[src/rtl/stream_arb_if.sv]
// Handshake/bus bundle between the stream arbiter, the core result
// buffers and the DMA write side.
interface stream_arb_if #(
  parameter int N_CORE = 4,
  parameter int AW     = 8,
  parameter int IW     = 2
);
  logic [N_CORE-1:0] fin_req;
  logic [AW-1:0]     burst_len;
  logic              dst_ready;
  logic              rd_v;
  logic [N_CORE-1:0] rd_sel;
  logic [AW-1:0]     rd_addr;
  logic              dst_valid;
  logic              dst_last;
  logic [IW-1:0]     dst_id;
  logic [N_CORE-1:0] done;
  logic              busy;

  modport master (
    input  fin_req, burst_len, dst_ready,
    output rd_v, rd_sel, rd_addr, dst_valid, dst_last, dst_id, done, busy
  );

  modport slave (
    output fin_req, burst_len, dst_ready,
    input  rd_v, rd_sel, rd_addr, dst_valid, dst_last, dst_id, done, busy
  );
endinterface

[src/rtl/stream_arb.sv]
// Round-robin scheduler sharing one output stream between N_CORE result
// buffers. Finish pulses are latched, one core is granted at a time, its
// buffer is read sequentially, and the registered stream beat follows each
// read by one cycle. dst_ready low freezes everything but request capture.
module stream_arb #(
  parameter int N_CORE = 4,
  parameter int AW     = 8,
  parameter int IW     = 2
) (
  input  logic          clk,
  input  logic          rst,
  stream_arb_if.master  bus
);

  typedef enum logic {IDLE, STREAM} state_t;

  state_t            state, state_nxt;
  logic [N_CORE-1:0] pend, pend_nxt;
  logic [N_CORE-1:0] rd_sel, rd_sel_nxt;
  logic [N_CORE-1:0] grant;
  logic [AW-1:0]     rd_addr, rd_addr_nxt;
  logic [AW-1:0]     len, len_nxt;
  logic [IW-1:0]     rr_ptr, rr_ptr_nxt;
  logic [IW-1:0]     win_idx, cand, sel_idx;
  logic              win_found;
  logic              at_end;
  logic              rd_v;
  logic              dst_valid, dst_last;
  logic [IW-1:0]     dst_id;
  logic [N_CORE-1:0] done_w;

  assign at_end = (rd_addr == len);
  assign rd_v   = (state == STREAM) && bus.dst_ready;

  // Round-robin search: first pending core after rr_ptr, wrapping.
  always_comb begin
    win_found = 1'b0;
    win_idx   = '0;
    cand      = '0;
    for (int unsigned i = 1; i <= N_CORE; i++) begin
      cand = IW'((32'(rr_ptr) + i) % N_CORE);
      if (!win_found && pend[cand]) begin
        win_found = 1'b1;
        win_idx   = cand;
      end
    end
  end

  // One-hot grant to binary index, used to tag the outgoing beat.
  always_comb begin
    sel_idx = '0;
    for (int unsigned i = 0; i < N_CORE; i++) begin
      if (rd_sel[i]) sel_idx = IW'(i);
    end
  end

  // FSM next state: arbitrate in IDLE, walk the buffer in STREAM.
  always_comb begin
    state_nxt   = state;
    rd_sel_nxt  = rd_sel;
    rd_addr_nxt = rd_addr;
    len_nxt     = len;
    rr_ptr_nxt  = rr_ptr;
    grant       = '0;
    unique case (state)
      IDLE: begin
        if (win_found) begin
          grant[win_idx] = 1'b1;
          rd_sel_nxt     = '0;
          rd_sel_nxt[win_idx] = 1'b1;
          rr_ptr_nxt     = win_idx;
          len_nxt        = bus.burst_len;
          rd_addr_nxt    = '0;
          state_nxt      = STREAM;
        end
      end
      STREAM: begin
        if (bus.dst_ready) begin
          if (at_end) begin
            state_nxt   = IDLE;
            rd_sel_nxt  = '0;
            rd_addr_nxt = '0;
          end else begin
            rd_addr_nxt = rd_addr + 1'b1;
          end
        end
      end
      default: state_nxt = IDLE;
    endcase
  end

  // A new finish pulse wins over the clear caused by a same-cycle grant.
  always_comb begin
    pend_nxt = (pend & ~grant) | bus.fin_req;
  end

  // Control state registers.
  always_ff @(posedge clk) begin
    if (rst) begin
      state   <= IDLE;
      pend    <= '0;
      rd_sel  <= '0;
      rd_addr <= '0;
      len     <= '0;
      rr_ptr  <= IW'(N_CORE - 1);
    end else begin
      state   <= state_nxt;
      pend    <= pend_nxt;
      rd_sel  <= rd_sel_nxt;
      rd_addr <= rd_addr_nxt;
      len     <= len_nxt;
      rr_ptr  <= rr_ptr_nxt;
    end
  end

  // Output beat registers advance only while downstream accepts.
  always_ff @(posedge clk) begin
    if (rst) begin
      dst_valid <= 1'b0;
      dst_last  <= 1'b0;
      dst_id    <= '0;
    end else if (bus.dst_ready) begin
      dst_valid <= rd_v;
      dst_last  <= rd_v && at_end;
      dst_id    <= sel_idx;
    end
  end

  // Completion pulse for the core whose last beat is being accepted.
  always_comb begin
    done_w = '0;
    if (dst_valid && dst_last && bus.dst_ready) done_w[dst_id] = 1'b1;
  end

  assign bus.rd_v      = rd_v;
  assign bus.rd_sel    = rd_sel;
  assign bus.rd_addr   = rd_addr;
  assign bus.dst_valid = dst_valid;
  assign bus.dst_last  = dst_last;
  assign bus.dst_id    = dst_id;
  assign bus.done      = done_w;
  assign bus.busy      = (state != IDLE) || dst_valid;

endmodule
[src/flat_wrapper.sv]
// flat-port wrapper written by rule: the top's interface ports become plain ports
module stream_arb_flat 
#(
  parameter int N_CORE = 4,
  parameter int AW     = 8,
  parameter int IW     = 2
)
  (clk, rst, bus_fin_req, bus_burst_len, bus_dst_ready, bus_rd_v, bus_rd_sel, bus_rd_addr, bus_dst_valid, bus_dst_last, bus_dst_id, bus_done, bus_busy);
  stream_arb_if #(.N_CORE(N_CORE), .AW(AW), .IW(IW)) bus_i ();
  input  logic clk;
  input  logic rst;
  input wire logic [$bits(bus_i.fin_req)-1:0] bus_fin_req;
  input wire logic [$bits(bus_i.burst_len)-1:0] bus_burst_len;
  input wire logic [$bits(bus_i.dst_ready)-1:0] bus_dst_ready;
  output wire logic [$bits(bus_i.rd_v)-1:0] bus_rd_v;
  output wire logic [$bits(bus_i.rd_sel)-1:0] bus_rd_sel;
  output wire logic [$bits(bus_i.rd_addr)-1:0] bus_rd_addr;
  output wire logic [$bits(bus_i.dst_valid)-1:0] bus_dst_valid;
  output wire logic [$bits(bus_i.dst_last)-1:0] bus_dst_last;
  output wire logic [$bits(bus_i.dst_id)-1:0] bus_dst_id;
  output wire logic [$bits(bus_i.done)-1:0] bus_done;
  output wire logic [$bits(bus_i.busy)-1:0] bus_busy;
  assign bus_i.fin_req = bus_fin_req;
  assign bus_i.burst_len = bus_burst_len;
  assign bus_i.dst_ready = bus_dst_ready;
  assign bus_rd_v = bus_i.rd_v;
  assign bus_rd_sel = bus_i.rd_sel;
  assign bus_rd_addr = bus_i.rd_addr;
  assign bus_dst_valid = bus_i.dst_valid;
  assign bus_dst_last = bus_i.dst_last;
  assign bus_dst_id = bus_i.dst_id;
  assign bus_done = bus_i.done;
  assign bus_busy = bus_i.busy;
  stream_arb #(.N_CORE(N_CORE), .AW(AW), .IW(IW)) u_core (.clk(clk), .rst(rst), .bus(bus_i));
endmodule
[config.mk]
export PLATFORM = asap7
export DESIGN_NAME = stream_arb_flat
export DESIGN_NICKNAME = d
export VERILOG_FILES = /design/src/rtl/stream_arb_if.sv /design/src/rtl/stream_arb.sv /design/src/flat_wrapper.sv
export SDC_FILE = /design/constraint.sdc
export NUM_CORES = 1
export LEC_CHECK = 0
export ABC_AREA = 1
export BUFFER_PORTS_ARGS = -buffer_cell BUFx2_ASAP7_75t_R
export CAP_MARGIN = 20
export CELL_PAD_IN_SITES_DETAIL_PLACEMENT = 1
export CELL_PAD_IN_SITES_GLOBAL_PLACEMENT = 2
export CORE_UTILIZATION = 33
export CORNER = BC
export CTS_CLUSTER_SIZE = 30
export DETAILED_ROUTE_END_ITERATION = 7
export GPL_TIMING_DRIVEN = 0
export PLACE_DENSITY_LB_ADDON = 0.1
export SLEW_MARGIN = 30
export SYNTH_ARGS = -nofsm -noshare
export SYNTH_HDL_FRONTEND = slang
export SYNTH_SLANG_ARGS = --single-unit
[constraint.sdc]
# times in ps, capacitances in fF
create_clock -name clk -period 220 [get_ports clk]
set_input_delay 22 -clock clk [delete_from_list [all_inputs] [get_ports clk]]
set_output_delay 22 -clock clk [all_outputs]
set_load 5 [all_outputs]
---- After elaboration in Yosys (flattened, before gate mapping) ----
Index checks and enable logic that the tools add are counted.
storage, ports and cells
  input port bits ......................... 15
  register bits after elaboration ......... 31
cells by class
  equality and inequality tests ........... 4
  reductions and logical operators ........ 16
  bitwise logic cells ..................... 4
  $add $sub $neg .......................... 5
  muxes and demuxes ....................... 38
  magnitude comparators ................... 8
operators by type and width
  kind                                                    count
  2-to-1 mux 4 bit                                        6
  2-to-1 mux 8 bit                                        3
  < comparator 2 x 3 -> 1 bit (second input constant)     6
  one-hot mux 8 bit (2 select lines)                      1
  2-to-1 mux 1 bit                                        14
  2-to-1 mux 2 bit                                        6
  logical AND 1 bit                                       9
  adder 8 x 1 -> 8 bit (second input constant)            1
  binary-select mux 1 bit (select 2 bit)                  4
  equality test 8 bit                                     1
  one-hot mux 4 bit (2 select lines)                      1
  adder 2 x 1 -> 2 bit (second input constant)            2
  adder 2 bit (second input constant)                     2
  bitwise AND 4 bit                                       1
  demux 1 bit (select 2 bit)                              2
  >= comparator 2 x 1 -> 1 bit (second input constant)    2
  inequality test 2 bit (second input constant)           2
  inverter 4 bit                                          1
  OR 4 bit                                                1
  AND reduction 2 bit                                     2
  logical NOT 1 bit                                       3
  AND reduction 3 bit                                     1
  inequality test 2 x 1 -> 1 bit (second input constant)  1
  one-hot mux 1 bit (2 select lines)                      1
  other kinds (2)                                         2

---- Longest topological paths before layout ----
Gate-level depths: netlist (run 1).
  depth in word-level cells ............... 22
  gate-level depth with buffers ........... 12
  depth with buffers taken out ............ 11

---- Worst setup path before layout (run 1) ----
No wires, ideal clock.
  path kind ............................... register -> register
  from .................................... register u_core.rr_ptr[0]
  to ...................................... register u_core.len[6]
  period minus slack after synthesis ...... 215.5 ps
  stages on the path, launching flop included .. 13
  path buffers ............................ 3
  setup time .............................. 15.2 ps
  arrival time ............................ 200.3 ps
  slack ................................... 4.5 ps
  required time ........................... 204.8 ps
  cells stage by stage .................... DFFHQNx1 BUFx12f INVx5 NAND2x2 NAND2x2 NAND2x2 INVx2 NAND2x2 NAND2x2 BUFx6f BUFx3 NAND2x1 OA211x2
on the way
  cells in the longest elaborated chain, start to end .. 14
  elaborated cells between the ends (all ways) .. 23
  those cells by class .................... 4 x add/sub; 12 x mux; 7 x reduce/logical
ends and longest elaborated chain
  what                                    line               source
  start, declared                         stream_arb.sv:23   logic [IW-1:0] rr_ptr, rr_ptr_nxt;
  start signal, assigned                  stream_arb.sv:105  rr_ptr <= IW'(N_CORE - 1);
  start signal, assigned                  stream_arb.sv:112  rr_ptr <= rr_ptr_nxt;
  adder 2 x 1 -> 2 bit                    stream_arb.sv:41   cand = IW'((32'(rr_ptr) + i) % N_CORE);
  binary-select mux 1 bit (select 2 bit)  stream_arb.sv:42   if (!win_found && pend[cand]) begin
  2-to-1 mux 1 bit (implied by the code)  stream_arb.sv:42
  2-to-1 mux 1 bit                        stream_arb.sv:42
  logical NOT 1 bit                       stream_arb.sv:42
  logical AND 1 bit                       stream_arb.sv:42
  2-to-1 mux 1 bit                        stream_arb.sv:42
  logical NOT 1 bit                       stream_arb.sv:42
  logical AND 1 bit                       stream_arb.sv:42
  2-to-1 mux 1 bit                        stream_arb.sv:42
  logical NOT 1 bit                       stream_arb.sv:42
  logical AND 1 bit                       stream_arb.sv:42
  2-to-1 mux 1 bit *                      stream_arb.sv:42
  AND reduction 2 bit (no line) *         --
  end signal, assigned                    stream_arb.sv:111  len <= len_nxt;
  end, declared                           stream_arb.sv:22   logic [AW-1:0] len, len_nxt;
Mark *: on every way between the ends. The rest lies on a longest branch, timed or not. The select of a mux whose other input is x is not followed.
A chain may end at the register's enable or synchronous reset.

---- Worst setup path after layout (run 1) ----
  from .................................... register u_core.rr_ptr[0]
  to ...................................... register u_core.rd_addr[5], in the netlist u_core.bus.rd_addr[5]
on the way
  cells in the longest elaborated chain, start to end .. 15
  elaborated cells between the ends (all ways) .. 24
  those cells by class .................... 4 x add/sub; 1 x eq/ne; 12 x mux; 7 x reduce/logical
ends and longest elaborated chain
  what                                        line               source
  adder 2 x 1 -> 2 bit                        stream_arb.sv:41
  binary-select mux 1 bit (select 2 bit)      stream_arb.sv:42
  2-to-1 mux 1 bit (implied by the code)      stream_arb.sv:42
  2-to-1 mux 1 bit                            stream_arb.sv:42
  logical NOT 1 bit                           stream_arb.sv:42
  logical AND 1 bit                           stream_arb.sv:42
  2-to-1 mux 1 bit                            stream_arb.sv:42
  logical NOT 1 bit                           stream_arb.sv:42
  logical AND 1 bit                           stream_arb.sv:42
  2-to-1 mux 1 bit                            stream_arb.sv:42
  logical NOT 1 bit                           stream_arb.sv:42
  logical AND 1 bit                           stream_arb.sv:42
  2-to-1 mux 1 bit *                          stream_arb.sv:42
  inequality test 2 x 1 -> 1 bit (no line) *  --
  AND reduction 2 bit (no line) *             --
  end signal, assigned                        stream_arb.sv:110  rd_addr <= rd_addr_nxt;
  end, declared                               stream_arb.sv:21   logic [AW-1:0] rd_addr, rd_addr_nxt;
Marks and branches as above.

==> results of run 1 <==
-- metrics by stage --
stage | utilization (%) | hold WS (ps) | cells | total power, uW
6_report | 41.9 | 2.64 | 375 | 1500
5_1_grt | 41.9 | 0.453 | 375 | 1560
4_1_cts | 41.3 | 1.42 | 375 | 1470
3_3_place_gp | 38.6 | 36.4 | 349 | 1230
2_1_floorplan | - | 23.7 | 244 | 1130
3_5_place_dp | 38.6 | 36.9 | 349 | 1230
-- flip-flops by register name, summed over array words and instances, names as in the netlist --
name and count:
u_core.bus.rd_addr 8, u_core.len 8, u_core.bus.rd_sel 4, u_core.pend 4
u_core.bus.dst_id 2, u_core.rr_ptr 2, u_core.bus.dst_last 1, u_core.bus.dst_valid 1
u_core.state 1
-- layout make-up --
| type | count | area (um^2) | share of cell area (%) |
|---|---|---|---|
| Inverter | 40 | 1.94 | 5.15 |
| Multi-Input combinational cell | 165 | 18.5 | 49.2 |
| Buffer | 8 | 1.08 | 2.86 |
| Timing Repair Buffer | 53 | 4.29 | 11.4 |
| Clock buffer | 8 | 0.744 | 1.97 |
| Sequential cell | 31 | 9.04 | 24.0 |
| Tap cell | 70 | 2.04 | 5.42 |
-- logic make-up after synthesis --
logic type             share of synthesized area, %
AND/OR/NAND/NOR                                33.5
flip-flops                                     30.0
XOR/XNOR                                       7.51
AO/OA/AOI/OAI                                  19.2
buffers and inverters                          9.78
-- cell usage in the layout (no fill, tap or decap), types with 4 or more instances in the layout --
cell and n:
BUFx2 51, NAND2x1 41, INVx1 33, DFFHQNx1 31, AOI21x1 18, NOR2x1 16, NAND2x2 12, OAI21x1 12
OA211x2 11, BUFx3 11, XNOR2x2 8, AND3x1 7, NOR2x2 7, AO21x1 6, NAND3x1 5, XOR2x2 5
INVx2 4, OR3x1 4
-- worst max-delay path by stage --
| stage | cells past startpoint | from | slack, ps | end |
|---|---|---|---|---|
| finish | 11 | u_core.rr_ptr[0]$_SDFFE_PP1P_ | 2 | u_core.bus.rd_addr[5]$_SDFFE_PP0P_ |
| global route | 11 | u_core.rr_ptr[0]$_SDFFE_PP1P_ | -10 | u_core.bus.rd_sel[1]$_SDFFE_PP0P_ |
| CTS | 13 | u_core.rr_ptr[0]$_SDFFE_PP1P_ | 0.4 | u_core.pend[1]$_SDFF_PP0_ |
| detailed placement | 12 | u_core.rr_ptr[0]$_SDFFE_PP1P_ | -14 | u_core.len[5]$_SDFFE_PP0P_ |
| global placement | 12 | u_core.rr_ptr[0]$_SDFFE_PP1P_ | -14 | u_core.len[6]$_SDFFE_PP0P_ |
| floorplan | 12 | u_core.rr_ptr[0]$_SDFFE_PP1P_ | 5 | u_core.len[6]$_SDFFE_PP0P_ |
-- critical path, delay by kind of cell (launching register included) --
family,cells,cell delay (ps)
buffers and inverters,3,49
DFF,1,41
AOI/OAI and AO/OA,1,9
and+or+nand+nor,7,104
-- synth_stat cells --
cell | count | area share [%]
NOR2x2 | 4 | 1.9
AO21x1 | 6 | 1.7
AND3x1 | 7 | 2.0
OR4x1 | 1 | 0.34
DFFHQNx1 | 31 | 30
XOR2x2 | 5 | 2.7
OA21x2 | 3 | 1.0
NOR2x1 | 19 | 5.5
XNOR2x2 | 8 | 4.3
OR3x1 | 4 | 1.2
XNOR2x1 | 1 | 0.58
NAND3x1 | 5 | 2.7
BUFx2 | 4 | 0.97
NAND2x2 | 8 | 3.9
OAI21x1 | 12 | 4.6
INVx2 | 6 | 1.2
BUFx6f | 1 | 0.48
AOI211x1 | 1 | 0.58
AND4x1 | 2 | 0.68
NAND2x1 | 45 | 13
INVx1 | 33 | 4.8
NOR3x1 | 3 | 1.6
INVx5 | 1 | 0.34
BUFx3 | 1 | 0.29
AND2x2 | 1 | 0.29
AOI21x1 | 18 | 7.0
BUFx12f | 2 | 1.7
OA211x2 | 11 | 4.3
OR2x2 | 1 | 0.29
-- routing by layer --
metal | vias to the layer above | global-route usage (%)
M5 | 0 | 1.63
M2 | 1070 | 13.7
M1 | 889 | -
M3 | 57 | 10.5
M4 | 21 | 1.81
M6 | 0 | 0
M7 | - | 0
-- what timing repair did --
| action | in CTS | in global routing |
|---|---|---|
| gates cloned | 0 | 0 |
| resized for setup | 6 | 12 |
| setup buffers | 13 | 0 |
| hold buffers | 5 | 0 |
| hold endpoints to repair | 7 | 0 |
| setup endpoints to repair | 23 | 23 |
| pin swaps | 4 | 12 |
-- power groups by stage --
stage	registers (uW)	clock network, uW	logic (uW)
finish	335	145	1020
global route	339	154	1070
CTS	333	149	987
detailed placement	344	0	889
global placement	344	0	891
floorplan	339	0	792
==> run_results.csv, run 1 <==
group,metric,value,unit
min_path,min_path_cells,2,
drt,wl_m2,276,um
worst_setup_path,end_kind,"flop",
cells_and_area,antenna_cells,0,
drt,dr_wl_m4,31,um
yosys,netlist-cell-type-count,29,
power,p_leak,0.0237,uW
min_path,hold_class,"input pin to flop",
timing,rsz0062_at_grt,"yes",
die,initial_core_util,33.5,%
timing,setup_tns,0,ps
cells_and_area,fill_cells,600,
yosys,yosysSeqAreaShare,30.0,%
timing,tightestPinTransition,48.7,ps
timing,max-slew-margin-rel,84.8,%
timing,finClkSkew,3.35,ps
die,io_pins,37,
placement,hpwl,479,um
cells_and_area,fin_nets,319,
worst_setup_path,reg2reg_depth,11,
timing,finalWorstSetupSlack,1.71,ps
worst_setup_path,crit_fanout,7,
drt,wl_m3,258,um
worst_setup_path,cp_cell_sequence,"BUFx12, BUFx12f, NAND2x1, NAND2x1, NOR2x2, NAND2x2, NAND2x2, NAND2x2, INVx3, OR3x1, AOI21x1",
yosys,ys_warn_count,1,
power,vdd_drop_max,7880,uV
timing,max_freq,4580,MHz
grt,grt.overflow.total,0,
power,p_sw_share,48.0,%
die,num_rows,35,
placement,gp_congestion,0.555,
yosys,ys_ff_latch,31,
clock_network,cts_made_buffers,5,
grt,grt_pass1_wl,982,um
drt,num_vias,2037,
worst_setup_path,rrSetupSlack,2,ps
power,p_comb_share,68.0,%
clock_network,clk_path_buf_depth,2,
placement,place_ws,-13.6,ps
drt,finalWirelength,584,um
placement,place_area,34.7,um^2
timing,setup_viol_count_final,0,
grt,grt.total_usage,5.66,%
grt,grt_pass1_vias,2154,
timing,period_share,99.2,%
worst_setup_path,crit_arrival,246,ps
power,pwr-share-seq,22.3,%
cells_and_area,syn_to_final_growth,25.1,%
die,die_w,11.6,um
clock_network,cts_sinks,31,
worst_setup_path,cp_slowest_cell,"DFFHQNx1",
worst_setup_path,crit_top_cell,"NAND2x2",
worst_setup_path,criticalPathCategory,"flop to flop",
clock_network,clock_tree.root_cell,"BUFx2",
power,p_int,779,uW
drt,top_layer_used,"M5",
die,coreArea,89.8,um^2
timing,finalCriticalPeriod,218,ps
placement,port_buffers,35,
yosys,syn-num-nets,259,
worst_setup_path,cp.required,247,ps
min_path,worstHoldEndpoint,"u_core.len[4]$_SDFFE_PP0P_",
worst_setup_path,reg2reg_from,"u_core.rr_ptr[0]$_SDFFE_PP1P_",
worst_setup_path,slowest_delay,41,ps
die,die_y,11.6,um
die,dieArea,133,um^2
yosys,syn-cell-area,30.1,um^2
min_path,hold_path.startpoint,"bus_burst_len[4]",
clock_network,clk_pin_slew_worst_paths,22,ps
clock_network,ctsHtreeMaxLevel,2,
drt,avgRoutedWirePerCell,1.56,um
grt,grt_max_degree,11,
timing,finalHoldViolCount,0,
drt,drt_iter0_drc,14,
power,power_frac_clock,9.7,%
yosys,syn_inst,244,
drt,first_pass_iters,3,
cells_and_area,final_area,37.7,um^2
worst_setup_path,critPathLaunchType,"flop",
drt,drc_errors,0,
outcome,outcome,"completed",
yosys,syn_area_per_cell,0.123,um^2
run,cap_violations,0,
clock_network,cts_tree,"built",
worst_setup_path,reg2reg_to,"u_core.bus.rd_addr[5]$_SDFFE_PP0P_",
power,pwr_density_cell,39800,mW/mm^2
timing,finalMaxSlewViolations,0,
cells_and_area,drive_gt1_share,40.7,%
clock_network,clock_latency,37,ps
drt,drtAntennaViolNets,0,
drt,routed_via_density,5.43,
power,power_switching,721,uW
(Power assumes the default switching activity.)
==> run 2, diff against run 1 <==
Settings changed: CORE_UTILIZATION 33 to 36, CTS_BUF_LIST from default to BUFx8_ASAP7_75t_R BUFx16f_ASAP7_75t_R.
Clock period 220 ps to 210 ps, I/O delays scaled along.
==> run_results.csv, run 2 (synthesis results as in run 1) <==
group,metric,value,unit
timing,finalCriticalPeriod,216,ps
die,num_rows,33,
worst_setup_path,cp.depth,13,
clock_network,clk_pin_slew_worst_paths,11,ps
worst_setup_path,crit_top_cell,"NAND2x2",
placement,place_area,34.7,um^2
clock_network,clock_tree.root_cell,"BUFx8",
grt,grt.overflow.total,0,
clock_network,cts_tree,"built",
worst_setup_path,rrSetupSlack,-6,ps
cells_and_area,layout_common_cells,"45 x NAND2x1, 43 x BUFx2, 33 x INVx1",
power,pwr-share-seq,21.6,%
outcome,failed_checks,"negative setup slack",
power,power.total,1620,uW
clock_network,clk_path_buf_depth,2,
grt,grt_pass1_wl,971,um
placement,hpwl,473,um
placement,gp_congestion,0.538,
cells_and_area,fin_cells,370,
drt,drt_iter0_drc,26,
drt,drc_errors,0,
drt,first_pass_iters,2,
worst_setup_path,slowest_delay,37,ps
min_path,hold_class,"input pin to flop",
cells_and_area,final_area,37.5,um^2
power,p_int,875,uW
timing,max-slew-margin-rel,85.0,%
power,p_leak,0.0238,uW
clock_network,cts_sinks,31,
die,initial_core_util,37.2,%
worst_setup_path,reg2reg_from,"u_core.rr_ptr[0]$_SDFFE_PP1P_",
worst_setup_path,crit_arrival,241,ps
grt,grt.total_usage,6.19,%
power,power_frac_clock,12.9,%
worst_setup_path,cp_slowest_cell,"DFFHQNx1",
power,vdd_drop_max,8720,uV
clock_network,cts_made_buffers,5,
worst_setup_path,reg2reg_depth,13,
drt,routed_via_density,5.55,
power,power_switching,748,uW
die,die_y,11.1,um
min_path,min_path_cells,2,
run,cap_violations,0,
die,io_pins,37,
timing,finalWorstSetupSlack,-6.17,ps
placement,dp.cells,345,
worst_setup_path,reg2reg_to,"u_core.pend[1]$_SDFF_PP0_",
timing,setup_viol_count_final,19,
worst_setup_path,setup.worst_path.start,"u_core.rr_ptr[0]$_SDFFE_PP1P_",
worst_setup_path,cp_cell_sequence,"BUFx12, INVx6, NAND2x2, NAND2x2, NAND2x2, BUFx6f, NOR3x1, INVx1, NAND2x1, NOR2x1, INVx2, OAI21x1, AOI21x1",
worst_setup_path,criticalPathCategory,"flop to flop",
timing,period_share,103,%
die,dieArea,124,um^2
power,pwr_density_cell,43300,mW/mm^2
drt,num_vias,2053,
cells_and_area,drive_gt1_share,38.5,%
placement,place_ws,-18.7,ps
worst_setup_path,critPathLaunchType,"flop",
drt,finalWirelength,590,um
worst_setup_path,end_kind,"flop",
timing,tightestPinTransition,48.0,ps
clock_network,clock_latency,35,ps
cells_and_area,fin_nets,319,
die,die_w,11.1,um
cells_and_area,syn_to_final_growth,24.7,%
die,coreArea,80.8,um^2
timing,max_freq,4630,MHz
cells_and_area,reg_top3,"u_core.bus.rd_addr x8, u_core.len x8",
timing,finalHoldViolCount,0,
grt,grt_pass1_vias,2109,
worst_setup_path,crit_fanout,8,
worst_setup_path,cp.required,235,ps
min_path,worstHoldEndpoint,"u_core.bus.rd_addr[2]$_SDFFE_PP0P_",
worst_setup_path,critPathBufInv,5,
cells_and_area,antenna_cells,0,
power,p_sw_share,46.1,%
clock_network,ctsHtreeMaxLevel,2,
placement,port_buffers,35,
timing,finClkSkew,1.68,ps
drt,avgRoutedWirePerCell,1.59,um
timing,rsz0062_at_grt,"yes",
grt,grt_max_degree,11,
outcome,outcome,"complete, but fails checks",
power,p_comb_share,65.5,%
drt,drtAntennaViolNets,0,
min_path,hold_path.startpoint,"rst",
worst_setup_path,critPathTopFamily,"simple AND/OR/NAND/NOR gates",
cells_and_area,layout.cells.most_common,"NAND2x1",
timing,finalMaxSlewViolations,0,
## run 2: changes by cell type in the layout (fill, tap and decap cells not counted), moves of 2 or more
cell and delta:
BUFx2 -8, BUFx6f +2, BUFx8 +6, NAND2x1 +4
NAND2x2 -4, NOR2x1 +2, NOR2x2 -2
## run 2: worst register-to-register path, stage delays in order, from the launching register on
cell	delay, ps
DFFHQNx1	37
BUFx12	23
INVx6	14
NAND2x2	9
NAND2x2	13
NAND2x2	10
BUFx6f	16
NOR3x1	12
INVx1	9
NAND2x1	14
NOR2x1	20
INVx2	11
OAI21x1	10
AOI21x1	10
## run 2: worst max-delay path by stage
stage | endpoint | slack, ps
floorplan | u_core.bus.rd_addr[1]$_SDFFE_PP0P_ | -2
global placement | u_core.bus.rd_addr[3]$_SDFFE_PP0P_ | -19
detailed placement | u_core.bus.rd_addr[3]$_SDFFE_PP0P_ | -19
CTS | u_core.pend[0]$_SDFF_PP0_ | -7
global route | u_core.pend[1]$_SDFF_PP0_ | -16
finish | u_core.pend[1]$_SDFF_PP0_ | -6
## run 2: final cells by class
| type | instances | area (um^2) |
|---|---|---|
| plain buffers | 8 | 1.08 |
| clock buffers | 6 | 1.05 |
| clock inverters | 1 | 0.0583 |
| multi-input cells | 165 | 18.2 |
| well taps | 66 | 1.92 |
| fillers | 554 | 43.3 |
| inverters | 40 | 1.94 |
| repair buffers | 53 | 4.27 |
| flip-flops and latches | 31 | 9.04 |
## run 2: per-stage QoR
stage	util, %	hold slack [ps]	TNS (ps)
2_1_floorplan	-	22.7	-9.21
3_3_place_gp	42.9	35.4	-325
3_5_place_dp	42.9	35.6	-320
4_1_cts	46.2	3.11	-71.8
5_1_grt	46.4	3.92	-287
6_report	46.4	3.38	-67.0
## run 2: routing by layer
layer  global-route usage (%)  part of all wire [%]  vias up  routed length (um)
M5                       1.90                   2.9        0                  17
M4                       2.25                   5.4       19                  32
M2                       14.6                    48     1087                 281
M7                          0                     0        -                   0
M1                          -                     -      888                   -
M6                          0                     0        0                   0
M3                       11.4                    44       59                 258
## run 2: repair_timing
action,CTS,global route
setup buffers,13,1
pin swaps,16,11
gates resized for setup,1,4
endpoints found under the hold margin,4,0
setup endpoints to repair,24,25
hold buffers,4,0
## run 2: power groups by stage
stage               Clock (uW)  Sequential, uW  Combinational [uW]
global route               218             354                1110
CTS                        212             352                1050
floorplan                    0             353                 842
global placement             0             358                 941
finish                     210             351                1060
detailed placement           0             358                 944
